`src/rtl/pc_seq_pkg.sv`:
```
// ============================================================================
// Module      : pc_seq_pkg
// Description : Shared state encodings and constants for the PC sequencer.
// Revision    : 1.0 - initial release
// ============================================================================
`default_nettype none

package pc_seq_pkg;

  localparam logic [1:0] S_RUN        = 2'b00;
  localparam logic [1:0] S_LOAD_STALL = 2'b01;
  localparam logic [1:0] S_MEM_WAIT   = 2'b10;
  localparam logic [1:0] S_REDIRECT   = 2'b11;

  localparam int unsigned PC_INCR            = 4;
  localparam logic [31:0] EXC_VECTOR_DEFAULT = 32'h8000_0180;

endpackage

`default_nettype wire

```
`src/rtl/pc_seq_wait_counter.sv`:
```
// ============================================================================
// Module      : pc_seq_wait_counter
// Description : Saturating wait counter with synchronous clear/enable and a
//               terminal flag raised when the count equals TERMINAL.
// Revision    : 1.0 - initial release
// ============================================================================
`default_nettype none

module pc_seq_wait_counter #(
  parameter int CNT_BITS = 4,
  parameter int TERMINAL = 14
) (
  input  logic                clk,
  input  logic                reset,
  input  logic                clr,
  input  logic                en,
  output logic [CNT_BITS-1:0] cnt,
  output logic                terminal
);

  always_ff @(posedge clk or negedge reset) begin
    if (!reset) begin
      cnt <= '0;
    end else if (clr) begin
      cnt <= '0;
    end else if (en && (cnt != {CNT_BITS{1'b1}})) begin
      cnt <= cnt + 1'b1;
    end
  end

  assign terminal = (cnt == CNT_BITS'(TERMINAL));

endmodule

`default_nettype wire

```
`src/rtl/pc_sequencer.sv`:
```
// ============================================================================
// Module      : pc_sequencer
// Description : Next-PC select and stall/flush/bubble control for the 5-stage
//               core. Optional exception support under `PC_SEQ_EXC_EN`.
// Revision    : 1.0 - initial release
// ============================================================================
`default_nettype none

module pc_sequencer
  import pc_seq_pkg::*;
#(
  parameter int N_BITS   = 32,
`ifdef PC_SEQ_EXC_EN
  parameter logic [N_BITS-1:0] EXC_VECTOR = N_BITS'(EXC_VECTOR_DEFAULT),
`endif
  parameter int MAX_WAIT = 15,
  parameter int CNT_BITS = 4
) (
  input  logic              clk,
  input  logic              reset,
  input  logic [N_BITS-1:0] pc_value_i,
  input  logic              branch_taken_i,
  input  logic [N_BITS-1:0] branch_target_i,
  input  logic              jump_i,
  input  logic [N_BITS-1:0] jump_target_i,
  input  logic              load_use_i,
  input  logic              mem_wait_i,
`ifdef PC_SEQ_EXC_EN
  input  logic              exc_req_i,
  output logic [N_BITS-1:0] epc_o,
`endif
  output logic [N_BITS-1:0] new_pc_o,
  output logic              pc_stall_o,
  output logic              if_id_flush_o,
  output logic              id_ex_bubble_o,
  output logic [1:0]        state_o,
  output logic              mem_timeout_o
);

  logic [1:0]          state;
  logic [1:0]          state_nxt;
  logic [N_BITS-1:0]   pc_seq;
  logic                cnt_clr;
  logic                cnt_en;
  logic                cnt_term;
  logic                timeout_nxt;
  logic [CNT_BITS-1:0] wait_cnt;
`ifdef PC_SEQ_EXC_EN
  logic                take_exc;
`endif

  assign pc_seq  = pc_value_i + N_BITS'(PC_INCR);
  assign state_o = state;

  pc_seq_wait_counter #(
    .CNT_BITS (CNT_BITS),
    .TERMINAL (MAX_WAIT - 1)
  ) u_wait_counter (
    .clk      (clk),
    .reset    (reset),
    .clr      (cnt_clr),
    .en       (cnt_en),
    .cnt      (wait_cnt),
    .terminal (cnt_term)
  );

  always_comb begin
    new_pc_o       = pc_seq;
    pc_stall_o     = 1'b0;
    if_id_flush_o  = 1'b0;
    id_ex_bubble_o = 1'b0;
    state_nxt      = S_RUN;
    cnt_clr        = 1'b1;
    cnt_en         = 1'b0;
    timeout_nxt    = 1'b0;
`ifdef PC_SEQ_EXC_EN
    take_exc       = 1'b0;
`endif
    if (state == S_MEM_WAIT) begin
      // A pending exception waits until memory releases the pipeline.
      if (mem_wait_i) begin
        pc_stall_o  = 1'b1;
        state_nxt   = S_MEM_WAIT;
        cnt_clr     = 1'b0;
        cnt_en      = 1'b1;
        timeout_nxt = cnt_term;
      end
`ifdef PC_SEQ_EXC_EN
      else if (exc_req_i) begin
        take_exc = 1'b1;
      end
`endif
    end else begin
`ifdef PC_SEQ_EXC_EN
      if (exc_req_i) begin
        take_exc = 1'b1;
      end else
`endif
      if (mem_wait_i) begin
        pc_stall_o = 1'b1;
        state_nxt  = S_MEM_WAIT;
      end else if (load_use_i && (state != S_LOAD_STALL)) begin
        pc_stall_o     = 1'b1;
        id_ex_bubble_o = 1'b1;
        state_nxt      = S_LOAD_STALL;
      end else if (jump_i && (state != S_REDIRECT)) begin
        new_pc_o      = jump_target_i;
        if_id_flush_o = 1'b1;
        state_nxt     = S_REDIRECT;
      end else if (branch_taken_i && (state != S_REDIRECT)) begin
        new_pc_o      = branch_target_i;
        if_id_flush_o = 1'b1;
        state_nxt     = S_REDIRECT;
      end
    end
`ifdef PC_SEQ_EXC_EN
    if (take_exc) begin
      new_pc_o       = EXC_VECTOR;
      if_id_flush_o  = 1'b1;
      id_ex_bubble_o = 1'b1;
      state_nxt      = S_REDIRECT;
    end
`endif
  end

  always_ff @(posedge clk or negedge reset) begin
    if (!reset) begin
      state         <= S_RUN;
      mem_timeout_o <= 1'b0;
    end else begin
      state         <= state_nxt;
      mem_timeout_o <= timeout_nxt;
    end
  end

`ifdef PC_SEQ_EXC_EN
  always_ff @(posedge clk or negedge reset) begin
    if (!reset) begin
      epc_o <= '0;
    end else if (take_exc) begin
      epc_o <= pc_value_i;
    end
  end
`endif

endmodule

`default_nettype wire

```
`config.mk`:
```
export PLATFORM = ihp-sg13g2
export DESIGN_NAME = pc_sequencer
export DESIGN_NICKNAME = d
export VERILOG_FILES = /design/src/rtl/pc_seq_pkg.sv /design/src/rtl/pc_seq_wait_counter.sv /design/src/rtl/pc_sequencer.sv
export SDC_FILE = /design/constraint.sdc
export NUM_CORES = 1
export LEC_CHECK = 0
export ABC_CLOCK_PERIOD_IN_PS = 2050
export CORE_UTILIZATION = 40
export CTS_BUF_LIST = sg13g2_buf_8 sg13g2_buf_16
export CTS_CLUSTER_DIAMETER = 60
export DETAILED_ROUTE_END_ITERATION = 16
export DONT_BUFFER_PORTS = 1
export PLACE_DENSITY = 0.61
export SLEW_MARGIN = 20
export SYNTH_ARGS = -nofsm -noshare
export SYNTH_HDL_FRONTEND = slang
export SYNTH_SLANG_ARGS = --single-unit
```
`constraint.sdc`:
```
create_clock -name clk -period 2.05 [get_ports clk]
set_input_delay 0.205 -clock clk [delete_from_list [all_inputs] [get_ports clk]]
set_output_delay 0.205 -clock clk [all_outputs]
set_load 0.02 [all_outputs]
```
## After elaboration in Yosys (flattened, before gate mapping)

Cells that the tools add are included.

| word-level totals | value |
|---|---|
| flip-flop bits (word level) | 7 |
| bits in latches | 0 |
| bits in writable memories | 0 |
| ROM bits | 0 |
| bits of input ports | 102 |
| output and inout bits | 38 |
| word-level logic and storage cells | 44 |
| memories kept | 0 |

| cells by class | value |
|---|---|
| $add $sub $neg | 2 |
| multiply operators | 0 |
| divide/modulo/power cells | 0 |
| order comparisons | 0 |
| equal/unequal tests | 5 |
| shift-type cells | 0 |
| multiplexer cells | 29 |
| bitwise logic cells | 0 |
| reduce and logical (&&, ||, !) cells | 5 |

Operator list:

| kind | number |
|---|---|
| 32-bit 2-to-1 mux | 5 |
| 32-bit by 3-bit adder with 32-bit output (second input constant) | 1 |
| 1-bit 2-to-1 mux | 16 |
| 2-bit 2-to-1 mux | 6 |
| 4-bit 2-to-1 mux | 2 |
| 4-bit by 1-bit adder with 4-bit output (second input constant) | 1 |
| 4-bit == test (second input constant) | 1 |
| 1-bit logical AND | 4 |
| 4-bit != test (second input constant) | 1 |
| 2-bit == test (second input constant) | 1 |
| 2-bit by 1-bit != test with 1-bit output (second input constant) | 1 |
| 2-bit != test (second input constant) | 1 |
| 2-bit nonzero test | 1 |

## Logic depth before layout (Yosys ltp)

Gate-level depths: netlist of the first run.

| depth | value |
|---|---|
| word-level depth | 7 |
| depth in mapped cells | 7 |
| depth with buffers taken out | 5 |

## Modules after synthesis

From an unflattened synthesis of the first run, not the netlist that was laid out.

| second synthesis, totals | value |
|---|---|
| cell total of the unflattened synthesis | 245 |
| area, all modules | 2789.3 µm² |

By module, submodules not included:

| module | times used | cells an instance | area an instance (µm²) | sequential area each (µm²) |
|---|---|---|---|---|
| pc_sequencer | 1 | 225 | 2437.3 | 147.0 |
| pc_seq_wait_counter | 1 | 20 | 352.0 | 196.0 |

## Least setup slack after synthesis of the first run

Ideal clock, no wire load.

| path | value |
|---|---|
| kind | input to output |
| start | in pc_value_i[5] |
| end | out new_pc_o[26] |
| arrival | 1.312 ns |
| required time | 1.845 ns |
| slack | 0.533 ns |
| stages on the path | 6 |
| buffers on the path | 1 |
| cells stage by stage | nand4_1 nor4_2 buf_8 nand4_1 xor2_1 o21ai_1 |

| on the way | value |
|---|---|
| cells in the longest elaborated chain, start to end | 6 |

Ends and longest elaborated chain:

| item | line | text |
|---|---|---|
| from (decl) | pc_sequencer.sv:21 | `input logic [N_BITS-1:0] pc_value_i,` |
| 32-bit by 3-bit adder with 32-bit output * | pc_sequencer.sv:52 | `assign pc_seq = pc_value_i + N_BITS'(PC_INCR);` |
| 32-bit 2-to-1 mux | pc_sequencer.sv:110 | `end else if (branch_taken_i && (state != S_REDIRECT)) begin` |
| 32-bit 2-to-1 mux | pc_sequencer.sv:106 | `end else if (jump_i && (state != S_REDIRECT)) begin` |
| 32-bit 2-to-1 mux | pc_sequencer.sv:102 | `end else if (load_use_i && (state != S_LOAD_STALL)) begin` |
| 32-bit 2-to-1 mux | pc_sequencer.sv:99 | `if (mem_wait_i) begin` |
| 32-bit 2-to-1 mux * | pc_sequencer.sv:79 | `if (state == S_MEM_WAIT) begin` |
| to (decl) | pc_sequencer.sv:32 | `output logic [N_BITS-1:0] new_pc_o,` |

Mark *: on every way between the ends. The rest lies on a longest branch, timed or not.

## Worst setup path in the final report of the first run

| path | value |
|---|---|
| start | reg state[1], in the netlist state_o[1] |
| end | out new_pc_o[9] |

| on the way | value |
|---|---|
| cells in the longest elaborated chain, start to end | 7 |
| elaborated cells between the ends (all ways) | 11 |
| classes of those cells | eq/ne: 3; mux: 5; reduce/logical: 3 |

Ends and longest elaborated chain:

| item | line | text |
|---|---|---|
| from (decl) | pc_sequencer.sv:40 | `logic [1:0] state;` |
| from (signal assigned) | pc_sequencer.sv:131 | `state <= state_nxt;` |
| 2-bit != test | pc_sequencer.sv:106, pc_sequencer.sv:110 |  |
| 1-bit logical AND | pc_sequencer.sv:110 |  |
| 32-bit 2-to-1 mux | pc_sequencer.sv:110 |  |
| 32-bit 2-to-1 mux | pc_sequencer.sv:106 |  |
| 32-bit 2-to-1 mux | pc_sequencer.sv:102 |  |
| 32-bit 2-to-1 mux | pc_sequencer.sv:99 |  |
| 32-bit 2-to-1 mux * | pc_sequencer.sv:79 |  |

Marked as above.

==> flow_summary.yaml, run 1 <==
run_status:
  status: "completed"
clock_network:
  cts_tree: "done"
  clk_pin_slew_ns: 0.02
  clkSinkCount: 7
  root_buffer: "buf_8"
  clockBufferDepth: 2
  hold_buffers: 0
  cts_resized: 0
  clock_latency_ns: 0.12
  htreeDepth: 1
  post-cts-setup-buffer-count: 0
  cts_buffers: 3
critical_path:
  arrival_ns: 1.46
  required_ns: 1.85
  reg2reg_depth: 5
  worstSetupEndpointType: "output pin"
  startpoint_type: "register"
  path_max_fanout: 8
  critPathKind: "register to output pin"
floorplanning:
  taps: 0
  rows: 20
  start_util: 0.4296
  die_x_um: 115.7
  core_um2: 6060
  io_pins: 140
  die_h_um: 115.7
  dieArea_um2: 13380
worst_hold_path:
  hold_class: "input port to async pin"
synthesis:
  yosys_most_used_dff: "dfrbpq_1"
  ys_ff_latch: 7
  yosysTopAreaCell: "a22oi_1"
  synth.area.top_cells: "a22oi_1 (13%), dfrbpq_1 (13%), xor2_1 (12%)"
  ys.warnings.count: 1
  syn_inst: 234
  syn_area_per_cell_um2: 11.13
  ys_types: 24
  syn_nets: 336
  syn_area_um2: 2604
  yosysSeqAreaShare: 0.1318
  synth_top_area_share: 0.1334
timing:
  max_freq_mhz: 599.1
  final.min_clock_period_ns: 1.669
  drv_fanout: 0
  setup_tns_ns: 0
  fin_skew_ns: 0.001014
  finalSetupViolCount: 0
  worstMarginPinSlew_ns: 0.2943
  rsz0062_at_grt: "false"
  final_max_slew_viol_count: 0
  fin_crit_sh: 0.8142
  relSlewSlack: 0.8826
  hold_viol: 0
drt:
  wl_mm: 7.935
  wl_metal3_mm: 4.008
  via_count: 1600
  drc: 0
  antenna_left: 0
  wl_metal4_um: 38
  post_drt_wl_per_cell_um: 32.52
  firstDrtPassIters: 4
  wl_metal2_mm: 3.889
  initialDrtViolationCount: 61
  viasPerCell: 6.557
job:
  maxCapViolations: 0
placed_design:
  hpwl_mm: 7.056
  globalplace.congestion: 0.5963
  place_inst: 240
  port_buffers: 0
global_route:
  grt_max_degree: 9
  grt_pass1_wl_mm: 11.79
  grt_overflow_total: 0
  antenna_found_initial: 0
  grt_pass1_vias: 1703
  grt_usage: 0.07740
finish:
  layout_common_cells: "a22oi_1 (32), o21ai_1 (32), nand2b_1 (29)"
  syn_to_final_growth_pct: 3.972
  nFillCells: 393
  finalNetCount: 347
  final_cell_count_no_fill: 244
  antennaDiodeCount: 0
  drive_gt1_frac: 0.02459
power:
  leakage_nw: 217.8
  peakVddDrop_mv: 3.703
  p_per_area_nw_per_um2: 194.5
==> where the power goes <==
part	internal (mW)	switching (mW)
clock network	0.109	0.0376
logic	0.0640	0.117
registers	0.192	0.00747
==> logic make-up after synthesis <==
logic type | after synthesis | synth area share
flip-flops | 7 | 0.1318
AO/OA/AOI/OAI | 73 | 0.2805
buffers and inverters | 25 | 0.06832
XOR/XNOR | 29 | 0.1617
AND/OR/NAND/NOR | 100 | 0.3577
==> cells in the mapped netlist (2+ instances only) <==
| cell | instances |
|---|---|
| inv_1 | 11 |
| a21oi_1 | 6 |
| nor4_2 | 2 |
| and2_1 | 5 |
| nand2b_1 | 29 |
| o21ai_1 | 32 |
| dfrbpq_1 | 7 |
| nand3_1 | 18 |
| a21o_1 | 3 |
| nor3_1 | 4 |
| nand4_1 | 9 |
| xnor2_1 | 8 |
| and4_1 | 2 |
| nor2_1 | 6 |
| a22oi_1 | 32 |
| and3_1 | 2 |
| xor2_1 | 21 |
| nand2_1 | 19 |
| buf_1 | 13 |
==> registers in the layout, indices dropped and copies added (netlist names) <==
| name | count |
|---|---|
| mem_timeout_o | 1 |
| u_wait_counter.cnt | 4 |
| state_o | 2 |
==> area by class of cell <==
type | count | area, um2 | share of cell area
Multi-Input combinational cell | 202 | 2083 | 0.7694
Clock inverter | 1 | 5.443 | 0.002011
Sequential cell | 7 | 342.9 | 0.1267
Inverter | 11 | 59.88 | 0.02212
Clock buffer | 3 | 70.76 | 0.02614
Timing Repair Buffer | 20 | 145.2 | 0.05362
==> path summary, 6_finish.rpt <==
check                                                       start                                end  slack (ns)
worst max-delay path                         state_o[1]$_DFF_PN0_                        new_pc_o[9]        0.38
worst max register to register               state_o[0]$_DFF_PN0_               state_o[0]$_DFF_PN0_        1.03
worst min-delay path                                        reset  u_wait_counter.cnt[3]$_DFFE_PN0P_        0.18
max in group asynchronous                                   reset  u_wait_counter.cnt[2]$_DFFE_PN0P_        1.85
worst min register to register  u_wait_counter.cnt[3]$_DFFE_PN0P_  u_wait_counter.cnt[3]$_DFFE_PN0P_        0.32
min in group clk                                       mem_wait_i               state_o[1]$_DFF_PN0_        0.21
==> through the flow <==
step           cell area [um2]  hold slack (ns)  utilization  total power [mW]  setup WS, ns
2_1_floorplan             2604           0.2888            -            0.3475        0.5326
3_5_place_dp              2631           0.3054       0.4341            0.3813        0.4732
4_1_cts                   2707           0.1789       0.4467            0.5305        0.3572
5_1_grt                   2707           0.1774       0.4467            0.5536        0.2164
3_3_place_gp              2631           0.3050       0.4341            0.3814        0.4716
6_report                  2707           0.1801       0.4467            0.5266        0.3808
==> worst max-delay path, cell delays in order, from the launching register on <==
cell and delay (ns):
dfrbpq_1 0.29, nand2_1 0.18, and2_1 0.20, buf_1 0.16, buf_1 0.15, a22oi_1 0.12
nand2b_1 0.10, o21ai_1 0.14
==> layer usage <==
layer,track usage,part of all wire,vias to the layer above
Metal5,0,0,-
Metal4,0,0.0048,0
Metal1,-,-,865
Metal3,0.1380,0.51,14
Metal2,0.1758,0.49,721
Power figures use the tool's default switching activity.
==> run 2: changes to the inputs <==
Settings changed: ABC_CLOCK_PERIOD_IN_PS 2050 to 1650.
Clock period 2.05 ns to 1.65 ns, I/O delays scaled along.
==> run 2 against run 1 <==
  * Cell area increased by 7.7%
  * Die area unchanged
  * Routed wire length increased by 2.7%
  * Worst setup slack got worse by 0.22 ns
  * Global-route usage increased by 0.27 points
  * Worst hold slack got worse by 0.042 ns
  * Sequential cell count unchanged
  * Clock-buffer cell count unchanged
==> flow_summary.yaml, run 2 (same netlist as run 1, synthesis figures left out) <==
clock_network:
  clk_pin_slew_ns: 0.02
  cts_tree: "done"
  clock_latency_ns: 0.12
  htreeDepth: 1
  root_buffer: "buf_8"
  clkSinkCount: 7
  clockBufferDepth: 2
  hold_buffers: 0
  cts_buffers: 3
drt:
  antenna_left: 0
  viasPerCell: 6.464
  wl_metal2_mm: 3.978
  wl_metal3_mm: 4.105
  drc: 0
  wl_mm: 8.149
  via_count: 1687
  initialDrtViolationCount: 74
  firstDrtPassIters: 4
  wl_metal4_um: 65
  post_drt_wl_per_cell_um: 31.22
critical_path:
  reg2reg_slack_ns: 0.61
  critical_path.top_delay_family: "simple AND/OR/NAND/NOR gates"
  worstSetupEndpointType: "output pin"
  crit_end: "new_pc_o[26]"
  path_max_fanout: 7
  cp_num_cells: 7
  critPathKind: "register to output pin"
  cp-startpoint: "state_o[0]$_DFF_PN0_"
  r2r_start: "state_o[1]$_DFF_PN0_"
  crit_chain: "nand2_1 -> and2_1 -> buf_1 -> a22oi_1 -> nand2b_1 -> o21ai_1 -> buf_2"
  r2r_end: "state_o[0]$_DFF_PN0_"
  reg2reg_depth: 5
  arrival_ns: 1.32
  cp_num_buf_inv: 2
  slowest_stage: "dfrbpq_1"
  critPathMaxStageDelay_ns: 0.28
  required_ns: 1.48
  startpoint_type: "register"
power:
  p_per_area_nw_per_um2: 235.9
  peakVddDrop_mv: 4.537
  p_sw_frac: 0.3058
  combPwrFrac: 0.375
  p_int_mw: 0.4774
  total_power_mw: 0.6880
  leakage_nw: 199.6
  seq_power_share: 0.356
  power_frac_clock: 0.269
  p_switching_mw: 0.2104
floorplanning:
  die_x_um: 115.7
  rows: 20
  start_util: 0.4296
  dieArea_um2: 13380
  io_pins: 140
  die_h_um: 115.7
  core_um2: 6060
  taps: 0
timing:
  finalSetupViolCount: 0
  drv_fanout: 0
  hold_viol: 0
  final_max_slew_viol_count: 0
  relSlewSlack: 0.8753
  fin_skew_ns: 0.001019
  max_freq_mhz: 672.2
  setup_tns_ns: 0
  fin_crit_sh: 0.9016
  worstMarginPinSlew_ns: 0.3127
  final.min_clock_period_ns: 1.488
  rsz0062_at_grt: "false"
global_route:
  grt_max_degree: 9
  grt_pass1_wl_mm: 11.98
  grt_overflow_total: 0
  grt_usage: 0.08011
  grt_pass1_vias: 1747
  antenna_found_initial: 0
run_status:
  status: "completed"
finish:
  layout_common_cells: "a22oi_1 (32), o21ai_1 (32), nand2b_1 (29)"
  finalNetCount: 364
  antennaDiodeCount: 0
  top_register: "u_wait_counter.cnt"
  largest_register_ff_count: 4
  drive_gt1_frac: 0.08812
  final_cell_count_no_fill: 261
  syn_to_final_growth_pct: 11.99
  fin_util: 0.4811
worst_hold_path:
  hold_class: "input port to async pin"
placed_design:
  port_buffers: 0
  globalplace.congestion: 0.5897
  hpwl_mm: 7.302
  place_inst: 257
job:
  maxCapViolations: 0
run 2: cell types whose count changed in the layout (fill, tap and decap cells not counted), sizes merged:
cell  before  now
buf       23   40
run 2: per-stage QoR:
stage	worst slack [ns]	instance area, um2	hold WS, ns
after floorplan	0.2126	2604	0.2620
after global placement	0.1939	2838	0.2649
after detailed placement	0.1920	2838	0.2644
after CTS	0.09811	2914	0.1368
after global routing	0.01900	2916	0.1327
final	0.1623	2916	0.1386
run 2: worst min-delay path by stage:
stage | depth (start not counted) | endpoint | slack [ns] | startpoint
floorplan | 0 | mem_timeout_o$_DFF_PN0_ | 0.26 | reset
global placement | 0 | u_wait_counter.cnt[3]$_DFFE_PN0P_ | 0.26 | reset
detailed placement | 0 | u_wait_counter.cnt[3]$_DFFE_PN0P_ | 0.26 | reset
CTS | 0 | u_wait_counter.cnt[3]$_DFFE_PN0P_ | 0.14 | reset
global route | 0 | u_wait_counter.cnt[3]$_DFFE_PN0P_ | 0.13 | reset
finish | 0 | u_wait_counter.cnt[3]$_DFFE_PN0P_ | 0.14 | reset
run 2: cell type report:
class / instances / area [um2]
fillers: 416 / 3144
multi-input cells: 202 / 2085
repair buffers: 37 / 352.0
flip-flops and latches: 7 / 342.9
clock buffers: 3 / 70.76
inverters: 11 / 59.88
clock inverters: 1 / 5.443
run 2: power groups by stage:
stage | sequential (mW) | combinational, mW | clock [mW]
floorplan | 0.247 | 0.185 | 0
global placement | 0.246 | 0.257 | 0
detailed placement | 0.246 | 0.258 | 0
CTS | 0.245 | 0.260 | 0.188
global route | 0.246 | 0.283 | 0.197
finish | 0.245 | 0.258 | 0.185
run 2: what timing repair did:
item,CTS,global route
resized for setup,0,1
setup endpoints to repair,0,1
setup buffers,0,0
run 2: metal layers:
metal	vias up	share of wire	global-route usage
Metal4	0	0.0080	0
Metal1	897	-	-
Metal5	-	0	0
Metal3	14	0.50	0.1391
Metal2	776	0.49	0.1870
==> run 3: changes to the inputs <==
Settings changed: CORE_MARGIN set to 20.
==> run 3 against run 2 <==
  * Sequential share of layout area is 0.32 points lower
  * Combinational power is 5% higher
  * Total power is 2.5% higher
  * Clock power hardly changed
  * Clock-buffer cell count stayed put
  * First-iteration DRC count is 23% lower
  * Largest power group unchanged
==> flow_summary.yaml, run 3 (same netlist as run 1, synthesis figures left out) <==
run_status:
  status: "completed"
clock_network:
  clkSinkCount: 7
  htreeDepth: 1
  cts_buffers: 3
  hold_buffers: 0
  root_buffer: "buf_8"
  clockBufferDepth: 2
  cts_tree: "done"
  clk_pin_slew_ns: 0.02
  clock_latency_ns: 0.12
finish:
  largest_register_ff_count: 4
  syn_to_final_growth_pct: 15.12
  nFillCells: 419
  antennaDiodeCount: 0
  layout_common_cells: "a22oi_1 (32), o21ai_1 (32), nand2b_1 (29)"
  final_area_um2: 2997
  top_register: "u_wait_counter.cnt"
  drive_gt1_frac: 0.1208
  finalNetCount: 368
floorplanning:
  taps: 0
  dieArea_um2: 14560
  core_um2: 6060
  die_h_um: 120.7
  start_util: 0.4296
  rows: 20
  die_x_um: 120.7
  io_pins: 140
drt:
  viasPerCell: 6.426
  wl_mm: 8.715
  via_count: 1703
  antenna_left: 0
  post_drt_wl_per_cell_um: 32.89
  initialDrtViolationCount: 57
  firstDrtPassIters: 4
  drc: 0
global_route:
  grt_overflow_total: 0
  grt_pass1_vias: 1755
  antenna_found_initial: 0
  grt_pass1_wl_mm: 12.06
  grt_max_degree: 9
  grt_usage: 0.07797
timing:
  final.min_clock_period_ns: 1.503
  drv_fanout: 0
  hold_viol: 0
  finalSetupViolCount: 0
  final_max_slew_viol_count: 0
  whs_ns: 0.1378
  fin_skew_ns: 0.0004263
  rsz0062_at_grt: "false"
  worstMarginPinSlew_ns: 0.3012
  relSlewSlack: 0.8799
  setup_tns_ns: 0
  max_freq_mhz: 665.4
  timing.final.ws_setup_ns: 0.1472
  fin_crit_sh: 0.9108
placed_design:
  port_buffers: 0
  postPlaceCellArea_um2: 2912
  hpwl_mm: 7.658
  pre_cts_ws_ns: 0.1589
  globalplace.congestion: 0.6329
power:
  p_per_area_nw_per_um2: 235.3
  leakage_nw: 195.8
  peakVddDrop_mv: 1.337
critical_path:
  startpoint_type: "register"
  worstSetupEndpointType: "output pin"
  arrival_ns: 1.34
  critPathKind: "register to output pin"
  path_max_fanout: 8
  required_ns: 1.48
job:
  maxCapViolations: 0
worst_hold_path:
  hold_class: "input port to async pin"
## run 3: worst max-delay path: stages, from the launching register on
cell,delay [ns]
dfrbpq_1,0.29
nand2_1,0.18
and2_1,0.20
buf_1,0.16
a22oi_1,0.13
nand2b_1,0.10
o21ai_1,0.05
buf_4,0.10
## run 3: what timing repair did
| action | 4_1_cts | 5_1_grt |
|---|---|---|
| endpoints found under the hold margin | 0 | 0 |
| setup endpoints to repair | 0 | 11 |
| setup buffers | 0 | 0 |
| gates resized for setup | 0 | 3 |
## run 3: final timing paths
check | start | slack, ns | endpoint | cells after the start
setup / recovery | state_o[1]$_DFF_PN0_ | 0.15 | new_pc_o[9] | 7
hold / removal | reset | 0.14 | u_wait_counter.cnt[3]$_DFFE_PN0P_ | 0
setup reg to reg | state_o[1]$_DFF_PN0_ | 0.67 | state_o[0]$_DFF_PN0_ | 4
hold reg to reg | u_wait_counter.cnt[3]$_DFFE_PN0P_ | 0.32 | u_wait_counter.cnt[3]$_DFFE_PN0P_ | 2
max in group asynchronous | reset | 1.49 | u_wait_counter.cnt[0]$_DFFE_PN0P_ | 0
min in group clk | mem_wait_i | 0.16 | state_o[1]$_DFF_PN0_ | 2
## run 3: power breakdown
part | total [mW] | internal, mW | switching [mW]
Sequential | 0.247 | 0.238 | 0.00946
Combinational | 0.272 | 0.116 | 0.156
Clock | 0.186 | 0.135 | 0.0505
## run 3: cell type report
type,instances,area [um2],area share
clock buffer,3,70.76,0.02361
multi-input combinational,202,2090,0.6973
timing repair buffer,41,428.2,0.1429
clock inverter,1,5.443,0.001816
sequential,7,342.9,0.1144
inverter,11,59.88,0.01998
## run 3: metrics by stage
stage	power [mW]	cells	util
4_1_cts	0.7074	265	0.4931
3_3_place_gp	0.5193	261	0.4805
2_1_floorplan	0.4317	234	-
5_1_grt	0.7423	265	0.4946
3_5_place_dp	0.5199	261	0.4805
6_report	0.7054	265	0.4946
## run 3: metal layers
metal / global-route usage / wire (um)
Metal2: 0.1798 / 4327
Metal3: 0.1369 / 4306
Metal4: 0 / 81
Metal5: 0 / 0
